===== src/rtl/elastic.sv =====
// -----------------------------------------------------------------------------
// elastic -- single-stage valid/ready pipeline buffer.
//
// Accepts words from an upstream valid/ready interface and presents them
// downstream one cycle later, in order, each exactly once. Holding a word
// keeps valid_o/data_o stable until the downstream side takes it.
//
// Build option (macro ELASTIC_SKID_EN):
//   undefined : one data register; ready_o = ~valid_o | ready_i, which is
//               combinational from ready_i.
//   defined   : main + skid register with an EMPTY/ONE/FULL state machine;
//               ready_o comes straight from a flop, so there is no
//               combinational path from ready_i or valid_i to ready_o.
//
// Parameters:
//   width_p          data path width in bits
//   datapath_reset_p 1: data registers clear on reset; 0: they keep contents
//
// Ports:
//   clk_i    in   clock, all state updates on the rising edge
//   reset_i  in   synchronous, active-high reset
//   data_i   in   upstream data          (width_p)
//   valid_i  in   upstream data valid
//   ready_o  out  block accepts data this cycle
//   valid_o  out  downstream data valid
//   data_o   out  downstream data        (width_p)
//   ready_i  in   downstream accepts data this cycle
// -----------------------------------------------------------------------------
module elastic #(
    parameter int width_p          = 8,
    parameter bit datapath_reset_p = 1'b0
) (
    input  logic               clk_i,
    input  logic               reset_i,
    input  logic [width_p-1:0] data_i,
    input  logic               valid_i,
    output logic               ready_o,
    output logic               valid_o,
    output logic [width_p-1:0] data_o,
    input  logic               ready_i
);

`ifdef ELASTIC_SKID_EN

    typedef enum logic [1:0] {
        EMPTY = 2'd0,
        ONE   = 2'd1,
        FULL  = 2'd2
    } state_t;

    state_t             r_state;
    state_t             w_state_nxt;
    logic               r_ready;
    logic               r_valid;
    logic [width_p-1:0] r_main;
    logic [width_p-1:0] r_skid;

    logic w_in_xfer;
    logic w_out_xfer;
    logic w_load_main_in;
    logic w_load_main_skid;
    logic w_load_skid;

    assign w_in_xfer  = valid_i & r_ready;
    assign w_out_xfer = r_valid & ready_i;

    // NOTE: every output of this block gets a default first, so no path
    // leaves a variable unassigned and no latch is inferred.
    always_comb begin
        w_state_nxt      = r_state;
        w_load_main_in   = 1'b0;
        w_load_main_skid = 1'b0;
        w_load_skid      = 1'b0;
        unique case (r_state)
            EMPTY: begin
                if (w_in_xfer) begin
                    w_state_nxt    = ONE;
                    w_load_main_in = 1'b1;
                end
            end
            ONE: begin
                if (w_in_xfer && !w_out_xfer) begin
                    // Head word stays put; the newcomer waits in skid.
                    w_state_nxt = FULL;
                    w_load_skid = 1'b1;
                end else if (!w_in_xfer && w_out_xfer) begin
                    w_state_nxt = EMPTY;
                end else if (w_in_xfer && w_out_xfer) begin
                    // Pass-through: new word replaces the departing one.
                    w_load_main_in = 1'b1;
                end
            end
            FULL: begin
                if (w_out_xfer) begin
                    w_state_nxt      = ONE;
                    w_load_main_skid = 1'b1;
                end
            end
            default: w_state_nxt = EMPTY;
        endcase
    end

    // ready/valid are registered copies of the next state's decode, so the
    // outputs leave a flop directly.
    // NOTE: sequential state uses non-blocking assignments so every flop
    // samples values from before the edge, independent of statement order.
    always_ff @(posedge clk_i) begin
        if (reset_i) begin
            r_state <= EMPTY;
            r_ready <= 1'b1;
            r_valid <= 1'b0;
        end else begin
            r_state <= w_state_nxt;
            r_ready <= (w_state_nxt != FULL);
            r_valid <= (w_state_nxt != EMPTY);
        end
    end

    // NOTE: data registers need no reset for correctness (valid qualifies
    // them); clearing them is optional and controlled by datapath_reset_p.
    always_ff @(posedge clk_i) begin
        if (reset_i) begin
            if (datapath_reset_p) begin
                r_main <= '0;
                r_skid <= '0;
            end
        end else begin
            if (w_load_main_in) begin
                r_main <= data_i;
            end else if (w_load_main_skid) begin
                r_main <= r_skid;
            end
            if (w_load_skid) begin
                r_skid <= data_i;
            end
        end
    end

    assign ready_o = r_ready;
    assign valid_o = r_valid;
    assign data_o  = r_main;

`else

    logic               r_valid;
    logic [width_p-1:0] r_data;
    logic               w_ready;
    logic               w_in_xfer;

    // Space exists when empty, or when the held word leaves this cycle.
    assign w_ready   = ~r_valid | ready_i;
    assign w_in_xfer = valid_i & w_ready;

    always_ff @(posedge clk_i) begin
        if (reset_i) begin
            r_valid <= 1'b0;
        end else if (w_in_xfer) begin
            r_valid <= 1'b1;
        end else if (ready_i) begin
            r_valid <= 1'b0;
        end
    end

    always_ff @(posedge clk_i) begin
        if (reset_i) begin
            if (datapath_reset_p) begin
                r_data <= '0;
            end
        end else if (w_in_xfer) begin
            r_data <= data_i;
        end
    end

    assign ready_o = w_ready;
    assign valid_o = r_valid;
    assign data_o  = r_data;

`endif

endmodule


===== config.mk =====
export PLATFORM = asap7
export DESIGN_NAME = elastic
export DESIGN_NICKNAME = d
export VERILOG_FILES = /design/src/rtl/elastic.sv
export SDC_FILE = /design/constraint.sdc
export NUM_CORES = 1
export LEC_CHECK = 0
export BUFFER_PORTS_ARGS = -buffer_cell BUFx2_ASAP7_75t_R
export CAP_MARGIN = 5
export CORE_MARGIN = 1
export CORE_UTILIZATION = 30
export CORNER = TC
export CTS_BUF_LIST = BUFx2_ASAP7_75t_R
export DETAILED_ROUTE_END_ITERATION = 10
export GPL_TIMING_DRIVEN = 0
export PLACE_DENSITY = 0.57
export SETUP_SLACK_MARGIN = 2.0
export SLEW_MARGIN = 20
export SYNTH_ARGS = -nofsm -noshare
export SYNTH_HDL_FRONTEND = slang
export SYNTH_SLANG_ARGS = --single-unit

===== constraint.sdc =====
# times in ps, capacitances in fF
create_clock -name clk_i -period 180 [get_ports clk_i]
set_input_delay 18 -clock clk_i [delete_from_list [all_inputs] [get_ports clk_i]]
set_output_delay 18 -clock clk_i [all_outputs]
set_load 5 [all_outputs]

==> summary.txt, run 1 <==
Synthesis
  • Post-synthesis share of cell area spent on full adders, half adders and majority gates: 0%
  • Flop and latch count out of synthesis: 9
  • Mapped Cells: 41
  • Post-synthesis sequential area ratio: ~46%
  • Primary FF master, synth: DFFHQNx1
  • Ys async rst share: 0%
  • Yosys top cell by area: DFFHQNx1
  • Largest family of logic cells by synthesized area: simple AND/OR/NAND/NOR gates
  • Most numerous cell in the Yosys netlist: INVx1
  • Top-area cell type share of the netlist area: a little under half
  • Xor-xnor portion of the synthesized cell area: 0%
  • Compound-Gate Fraction of Synth Area: between 10% and 20%
  • Synth area leaders: DFFHQNx1 (46%), AND4x1 (14%), AO21x2 (14%), INVx1 (7.7%), NAND3x2 (5.1%)
  • Post-synth top cells: INVx1 (10), DFFHQNx1 (9), AND4x1 (8), AO21x2 (8)
  • Post-synthesis average cell area: ~0.14 um^2
  • Post-synthesis cell area: about 5.7 um^2
  • Area share of and/or/nand/nor cells after synthesis: a little under a quarter
  • Synth unique cells: 10
  • Ys Warns: 1
  • Syn_nets: 53

Outcome
  • Status: finished, violations left
  • Failing checks: setup timing

Die
  • Die Wd: around 6.4 um
  • Row Count: 15
  • Die footprint: 40.4 um^2
  • Core area: 17.5 um^2
  • Starting Density: 32.5%
  • Io pins: 22
  • Die Ht: approximately 6.4 um

Clocking
  • CTS tree: built
  • Clock sinks: 9
  • CTS Buffer Depth: 2
  • CTS Root Cell: BUFx2
  • H-tree levels: 1
  • Later-pin clock latency in the skew report: between 30 and 40 ps
  • Clock transition at path regs: 19 ps
  • CTS buffer count: 3

Pwr
  • Gate power share: between 30% and 40%
  • Total power: 0.000176 W
  • Sw frac: between 30 and 40%
  • Clock power share: 24.8%
  • Power share of the sequential group: about two fifths
  • Int Pwr: between 0.0001 and 0.00015 W
  • LEAKAGE: about 8.5 nW
  • Sw Pwr: 0.0000550 W
  • Worst IR drop on VDD: approximately 4.8 mV
  • Pwr per Cell Area: roughly 19000 nW/um^2

STA
  • Least-Margin Pin Slew: roughly 40 ps
  • Final period util: 101%
  • Slack of the critical path: -2.65 ps
  • Final Max Slew Viols: 0
  • Clock Skews: ~2.0 ps
  • Slew HR: about 87%
  • Max Clk Rate: around 5500 MHz
  • Final min period: 183 ps
  • Final hold viol count: 0
  • RSZ-0062 raised after global routing: true
  • # setup viols final: 1

Layout
  • Ratio of cells with drive above 1 in the final layout: roughly three fifths
  • Nets@finish: 84
  • Post-route design area: 9.13 um^2
  • Fill cells: about 110
  • Layout area overhead: 60.5%
  • ANT cells: 0

Drt
  • Wire length on M3: about 45 um
  • Via count: between 400 and 500
  • DRC violations left: 0
  • Final antenna-violating net count: 0
  • Post-Route WL: ~110 um
  • Avg WL per Cell: between 1 and 1.5 um
  • 1st-pass router iterations: 3
  • Routed M4 length: 10 um
  • DR vias/cell: 4.40
  • Wire length on M2: about 45 um
  • Drt initial violations: 5

Worst hold path
  • Worst Min Path Start: reset_i
  • HP Class: in -> reg

Global routing
  • Largest net degree at the start of global routing: 11
  • Number of global-route vias before repair: approximately 490
  • Gr ovfl total: 0
  • Global-route wire length before repair: 185 um
  • Gr usage total: between 3 and 4%

Critical path
  • Crit. Startpoint: valid_o$_SDFFE_PP0P_
  • Data required, critical path: approximately 160 ps
  • Worst setup EP type: primary output
  • Worst EP arrival: about 160 ps
  • CP Class: reg -> out
  • Startpoint Class: register
  • Worst R2R Start: valid_o$_SDFFE_PP0P_
  • Worst Path Max Fanout: 3

Placed design
  • Gpl congestion: about 0.47
  • PortBufs: 20
  • Post-DP Area: roughly 8 um^2
  • Post-place setup slack: 13.5 ps
  • Final HPWL from detailed placement: slightly above 80 um

Run
  • MaxCap Viol Count: 0
cell type report:
cell class | instances | area [um^2] | area share [%]
Buffer | 2 | 0.350 | 3.83
Clock buffer | 4 | 0.292 | 3.19
Inverter | 11 | 0.496 | 5.43
Multi-Input combinational cell | 19 | 2.22 | 24.3
Sequential cell | 9 | 2.62 | 28.8
Tap cell | 30 | 0.875 | 9.58
Timing Repair Buffer | 26 | 2.27 | 24.9
worst paths after layout:
path / cells after the start / to / slack [ps]
setup / recovery: 3 / ready_o / -3
hold / removal: 3 / valid_o$_SDFFE_PP0P_ / 4
setup reg to reg: 5 / data_o[1]$_DFFE_PP_ / 4
hold reg to reg: 2 / data_o[6]$_DFFE_PP_ / 68
metal layers:
layer / up-vias / part of all wire, % / track usage (%)
M1: 194 / - / -
M2: 212 / 41 / 7.33
M3: 26 / 41 / 6.49
M4: 12 / 9.1 / 2.37
M5: 0 / 7.3 / 2.95
M6: 0 / 0 / 0
M7: - / 0 / 0
power groups by stage:
stage / clock network [W] / registers [W] / logic (W)
2_1_floorplan: 0 / 0.0000754 / 0.0000387
3_3_place_gp: 0 / 0.0000755 / 0.0000541
3_5_place_dp: 0 / 0.0000756 / 0.0000541
4_1_cts: 0.0000439 / 0.0000737 / 0.0000591
5_1_grt: 0.0000465 / 0.0000738 / 0.0000606
6_report: 0.0000436 / 0.0000737 / 0.0000584
critical path: stages (launching register included):
cell      delay [ps]
DFFHQNx1          57
OR2x6             32
BUFx12f           18
BUFx12f           17
logic make-up (layout without fill, tap and decap cells):
logic type,count (synthesis),in the layout
compound gates,9,9
simple gates,10,10
flops,9,9
buf+inv,13,43
layout by cell type (no fill, tap or decap):
| cell type | Yosys | routed |
|---|---|---|
| AND4x1 | 8 | 8 |
| BUFx3 | 1 | 4 |
| DFFHQNx1 | 9 | 9 |
| BUFx2 | 0 | 24 |
| BUFx12f | 1 | 2 |
| NAND3x2 | 1 | 1 |
| INVx2 | 1 | 1 |
| BUFx6f | 0 | 2 |
| AO21x2 | 8 | 8 |
| OR2x6 | 1 | 1 |
| INVx1 | 10 | 10 |
| AOI21x1 | 1 | 1 |
sequential cells by signal, summed over array words and instances (netlist names):
signal and count:
data_o 8, valid_o 1
timing repair:
item	4_1_cts	5_1_grt
pin swaps	1	4
endpoints found under the hold margin	1	0
gates resized for setup	4	0
setup buffers	5	0
hold buffers	1	0
endpoints found under the setup margin	1	9
through the flow:
stage	hold slack [ps]	TNS (ps)	std cells	utilization [%]
after floorplan	12.7	0	41	-
after global placement	32.7	0	91	45.8
after detailed placement	33.2	0	91	45.8
after CTS	3.98	-2.19	101	52.2
after global routing	4.04	-7.42	101	52.2
final	4.35	-2.65	101	52.2
Note: power is estimated with default switching activity, not from simulation.
==> run 2: changes to the inputs <==
- CELL_PAD_IN_SITES_DETAIL_PLACEMENT: not set -> 0
- CELL_PAD_IN_SITES_GLOBAL_PLACEMENT: not set -> 1
- PLACE_DENSITY: 0.57 -> 0.71
==> summary.txt, run 2 (synthesis results as in run 1) <==
Global routing
  • M2 GRT Util: 7.32% (about the same)
  • Gr ovfl total: 0 (unchanged)
  • Number of global-route vias before repair: 442 (-9.1%)
  • Global routing's busiest layer: M2
  • M4 Usage GRT: 2.58% (+0.21 points)
  • Global-route wire length before repair: 176 um (-4.9%)
  • Gr usage total: 3.63% (-0.20 points)
  • Largest net degree at the start of global routing: 12 (+1)
  • GRT M3 Usage: 5.16% (-1.3 points)

Pwr
  • Pwr per Cell Area: 20500 nW/um^2 (+6.4%)
  • Worst IR drop on VDD: 4.68 mV (-2.4%)
  • Total power: 0.000171 W (-2.4%)
  • LEAKAGE: 6.77 nW (-20%)

STA
  • Setup TNS: 0 ps (+2.65 ps)
  • Clock Skews: 1.91 ps (-0.0829 ps)
  • Slew HR: 87.3% (about the same)
  • Max Clk Rate: 5740 MHz (+4.9%)
  • Least-Margin Pin Slew: 40.7 ps (-0.0815 ps)
  • Slack of the critical path: 5.91 ps (+8.56 ps)
  • Final hold viol count: 0 (unchanged)
  • Final min period: 174 ps (-8.56 ps)
  • RSZ-0062 raised after global routing: true
  • Final period util: 96.7% (-4.8 points)
  • Final Max Slew Viols: 0 (unchanged)
  • # setup viols final: 0 (-1)

Die
  • Row Count: 15 (unchanged)
  • Die Wd: 6.35 um (unchanged)
  • Starting Density: 32.5% (unchanged)
  • Io pins: 22 (unchanged)
  • Die footprint: 40.4 um^2 (unchanged)
  • Core area: 17.5 um^2 (unchanged)
  • Die Ht: 6.35 um (unchanged)

Drt
  • DRC violations left: 0 (unchanged)
  • Post-Route WL: 106 um (-3.6%)
  • Final antenna-violating net count: 0 (unchanged)
  • 1st-pass router iterations: 1 (-2)
  • DR vias/cell: 4.51 (+2.5%)
  • Avg WL per Cell: 1.09 um (+0.34%)
  • Via count: 437 (-1.6%)
  • Drt initial violations: 0 (-5)

Worst hold path
  • Hold Path Stages: 3 (unchanged)
  • HP Class: in -> reg
  • Worst Min Path Start: reset_i

Placed design
  • Post-placement cell count: 91 (unchanged)
  • Final HPWL from detailed placement: 83 um (+1.3%)
  • Post-place setup slack: 13.6 ps (+0.0338 ps)
  • PortBufs: 20 (unchanged)
  • Gpl congestion: 0.482 (+1.4%)

Layout
  • Non-filler cells, final: 97 (-4.0%)
  • Final design utilization: 47.8% (-4.3 points)
  • ANT cells: 0 (unchanged)
  • Layout area overhead: 47.2%
  • Commonest non-fill, non-tap cell in the layout: BUFx2
  • Most frequent cells in the layout: BUFx2 (24), INVx1 (10), DFFHQNx1 (9)
  • Max FFs per register: 8 (unchanged)
  • Ratio of cells with drive above 1 in the final layout: 58.2% (-2.4 points)
  • Nets@finish: 80 (-4.8%)

Critical path
  • Crit. Startpoint: valid_o$_SDFFE_PP0P_
  • Worst EP arrival: 156 ps (-9 ps)
  • Cells on worst reg2reg path: 4 (-1)
  • Worst setup EP type: primary output
  • Startpoint Class: register
  • CP Class: reg -> out
  • Reg2Reg Setup Slack: 12 ps (+9 ps)
  • Worst R2R Start: valid_o$_SDFFE_PP0P_
  • Worst Path Max Fanout: 9 (+6)
  • Data required, critical path: 162 ps (about the same)

Clocking
  • H-tree levels: 1 (unchanged)
  • Later-pin clock latency in the skew report: 39 ps (about the same)
  • CTS Buffer Depth: 2 (unchanged)
  • Clock transition at path regs: 19 ps (about the same)
  • CTS buffer count: 3 (unchanged)
  • CTS tree: built
  • Clock sinks: 9 (unchanged)
  • CTS Root Cell: BUFx2

Run
  • MaxCap Viol Count: 0 (unchanged)

Outcome
  • Status: completed
==> run 2: metrics by stage <==
| step | cell area, um^2 | hold WS [ps] |
|---|---|---|
| 6_report | 8.37 | 4.56 |
| 5_1_grt | 8.37 | 2.37 |
| 4_1_cts | 8.19 | 4.04 |
| 3_5_place_dp | 8.02 | 33.2 |
| 3_3_place_gp | 8.02 | 32.5 |
| 2_1_floorplan | 5.69 | 12.7 |
==> run 2: repair_timing <==
action | in CTS | in global routing
pin swaps | 1 | 1
gates resized for setup | 3 | 0
hold buffers | 1 | 0
endpoints found under the hold margin | 1 | 0
endpoints found under the setup margin | 1 | 1
setup buffers | 0 | 2
==> run 2: per-layer routing <==
layer	part of all wire, %	vias to the layer above	wire [um]
M1	-	186	-
M2	42	214	45
M3	35	24	37
M4	11	13	12
M5	9.4	0	10
M6	0	0	0
M7	0	-	0
==> run 2: worst paths after layout <==
| path | endpoint |
|---|---|
| max | ready_o |
| min | valid_o$_SDFFE_PP0P_ |
| max reg2reg | data_o[7]$_DFFE_PP_ |
| min reg2reg | data_o[6]$_DFFE_PP_ |
==> run 2: power by group <==
part | total [W] | switching, W | internal, W
clock network | 0.0000438 | 0.0000214 | 0.0000225
registers | 0.0000736 | 0.00000247 | 0.0000711
logic | 0.0000539 | 0.0000307 | 0.0000232
==> run 2: critical path, cell delays in order (launching register included) <==
cell and delay (ps):
DFFHQNx1 57, OR2x6 37, BUFx6f 23
==> run 2: area by class of cell <==
cell class	instances	area, um^2
Timing Repair Buffer	23	1.78
Inverter	11	0.496
Multi-Input combinational cell	19	2.22
Clock buffer	4	0.292
Sequential cell	9	2.62
Buffer	1	0.0875
Fill cell	93	9.13
Tap cell	30	0.875
==> run 3: changes to the inputs <==
- ABC_AREA: not set -> 1
- PLACE_DENSITY: 0.71 -> 0.66
==> summary.txt, run 3 <==
Layout
  • ANT cells: 0 (unchanged)
  • Register area: 2.62 um^2 (unchanged)
  • Multi-input gate area: 3.91 um^2 (+76%)
  • Nets@finish: 89 (+11%)
  • Post-route design area: 10.5 um^2 (+25%)
  • Layout area overhead: 44.1%
  • Ratio of cells with drive above 1 in the final layout: 61.8% (+3.6 points)
  • Fill cells: 138 (+48%)
  • Max FFs per register: 8 (unchanged)
  • Commonest non-fill, non-tap cell in the layout: BUFx2
  • Most frequent cells in the layout: BUFx2 (24), NOR2x2 (10), DFFHQNx1 (9)

STA
  • RSZ-0062 raised after global routing: true
  • Clock Skews: 1.01 ps (-0.899 ps)
  • Final hold viol count: 0 (unchanged)
  • Final Max Slew Viols: 0 (unchanged)
  • Worst hold slack: 2.40 ps (-2.16 ps)
  • Least-Margin Pin Slew: 59.9 ps (+19.2 ps)
  • # setup viols final: 0 (unchanged)
  • Final min period: 177 ps (+3.18 ps)
  • Slew HR: 81.3% (-6.0 points)
  • Slack of the critical path: 2.72 ps (-3.18 ps)
  • Final period util: 98.5% (+1.8 points)
  • Setup TNS: 0 ps (unchanged)
  • Max Clk Rate: 5640 MHz (-1.8%)

Run
  • MaxCap Viol Count: 0 (unchanged)

Synthesis
  • Synth unique cells: 9 (-1)
  • Post-synthesis cell area: 7.28 um^2 (+28%)
  • Post-synthesis sequential area ratio: 36.1% (-10 points)
  • Ys async rst share: 0% (unchanged)
  • Post-synth top cells: NOR2x2 (10), DFFHQNx1 (9), AOI21x1 (8), INVx2 (8), NOR3x1 (8)
  • Flop and latch count out of synthesis: 9 (unchanged)
  • Syn_nets: 61 (+15%)
  • Mapped Cells: 49 (+20%)
  • Top-area cell type share of the netlist area: 36.1% (-10 points)
  • Yosys top cell by area: DFFHQNx1
  • Synth area leaders: DFFHQNx1 (36%), NOR2x2 (20%), NOR3x1 (18%), AOI21x1 (13%), INVx2 (6.4%)
  • Ys Warns: 1 (unchanged)
  • Primary FF master, synth: DFFHQNx1
  • Post-synthesis average cell area: 0.148 um^2 (+7.1%)
  • Most numerous cell in the Yosys netlist: NOR2x2

Global routing
  • Largest net degree at the start of global routing: 10 (-2)
  • Global-route wire length before repair: 223 um (+27%)
  • Number of global-route vias before repair: 502 (+14%)
  • Gr usage total: 3.88% (+0.25 points)
  • Gr ovfl total: 0 (unchanged)

Critical path
  • Worst Path Max Fanout: 2 (-7)
  • Data required, critical path: 162 ps (about the same)
  • CP Class: reg -> out
  • Startpoint Class: register
  • Worst EP arrival: 159 ps (+3 ps)
  • Worst setup EP type: primary output

Die
  • Row Count: 17 (+2)
  • Starting Density: 32.6% (+0.11 points)
  • Io pins: 22 (unchanged)
  • Core area: 22.3 um^2 (+28%)
  • Die footprint: 47.9 um^2 (+19%)
  • Die Wd: 6.92 um (+9.0%)
  • Die Ht: 6.92 um (+9.0%)

Outcome
  • Status: completed

Drt
  • Post-Route WL: 124 um (+17%)
  • 1st-pass router iterations: 3 (+2)
  • Routed M4 length: 11 um (-8.3%)
  • Wire length on M2: 51 um (+13%)
  • Drt initial violations: 2 (+2)
  • Final antenna-violating net count: 0 (unchanged)
  • Via count: 453 (+3.7%)
  • DR vias/cell: 4.12 (-8.6%)
  • DRC violations left: 0 (unchanged)
  • Wire length on M3: 49 um (+32%)
  • Avg WL per Cell: 1.13 um (+3.2%)

Pwr
  • Worst IR drop on VDD: 5.07 mV (+8.2%)
  • Pwr per Cell Area: 18500 nW/um^2 (-9.7%)
  • Total power: 0.000194 W (+13%)
  • LEAKAGE: 7.95 nW (+17%)

Clocking
  • Later-pin clock latency in the skew report: 39 ps (about the same)
  • Cts hold-fix bufs: 0 (-1)
  • Clock transition at path regs: 20 ps (about the same)
  • Clock sinks: 9 (unchanged)
  • CTS Root Cell: BUFx2
  • CTS buffer count: 3 (unchanged)
  • H-tree levels: 1 (unchanged)
  • CTS Buffer Depth: 2 (unchanged)
  • CTS tree: built

Worst hold path
  • HP Class: in -> reg

Placed design
  • Final HPWL from detailed placement: 96 um (+16%)
  • PortBufs: 21 (+5.0%)
  • Post-place setup slack: 1.28 ps (-12.3 ps)
  • Gpl congestion: 0.467 (-3.1%)
  • Post-DP Area: 9.80 um^2 (+22%)
## run 3: worst max-delay path, cell delays in order (launching register included)
cell	delay (ps)
DFFHQNx1	63
NOR2x2	27
INVx8	11
BUFx12f	18
## run 3: logic make-up (layout without fill, tap and decap cells)
| group | count (synthesis) | count (layout) | synth area share (%) |
|---|---|---|---|
| buffers and inverters | 12 | 39 | 10.2 |
| flip-flops | 9 | 9 | 36.1 |
| AO/OA/AOI/OAI | 9 | 9 | 14.0 |
| AND/OR/NAND/NOR | 19 | 19 | 39.7 |
## run 3: final cells by class
class,instances,share of cell area [%]
inverters,12,7.09
flip-flops and latches,9,25.0
multi-input cells,28,37.3
repair buffers,23,18.4
clock buffers,4,2.78
well taps,34,9.46
## run 3: power by group
group / total, W / switching, W / internal (W)
Combinational: 0.0000726 / 0.0000457 / 0.0000269
Clock: 0.0000445 / 0.0000221 / 0.0000225
Sequential: 0.0000767 / 0.00000466 / 0.0000720
Total: 0.000194 / 0.0000725 / 0.000121
## run 3: repair_timing
item	CTS	global route
resized for setup	5	0
hold endpoints to repair	0	0
pin swaps	1	0
endpoints found under the setup margin	1	9
setup buffers	2	0
## run 3: worst paths after layout
check | cells after the start | end | slack, ps | startpoint
max | 3 | ready_o | 3 | valid_o$_SDFFE_PP0P_
min | 3 | data_o[1]$_DFFE_PP_ | 2 | data_i[1]
max reg2reg | 4 | data_o[4]$_DFFE_PP_ | 5 | valid_o$_SDFFE_PP0P_
min reg2reg | 3 | data_o[6]$_DFFE_PP_ | 67 | data_o[6]$_DFFE_PP_
## run 3: per-layer routing
| layer | GRT usage [%] | share of wire (%) | up-vias |
|---|---|---|---|
| M3 | 5.40 | 40 | 25 |
| M1 | - | - | 205 |
| M7 | 0 | 0 | - |
| M2 | 8.85 | 41 | 210 |
| M5 | 3.50 | 8.9 | 0 |
| M4 | 1.80 | 8.9 | 13 |
| M6 | 0 | 0 | 0 |
## run 3: metrics by stage
| step | cells | utilization, % |
|---|---|---|
| after CTS | 110 | 47.0 |
| after global routing | 110 | 47.0 |
| after global placement | 104 | 43.9 |
| after detailed placement | 104 | 43.9 |
| final | 110 | 47.0 |
| after floorplan | 49 | - |
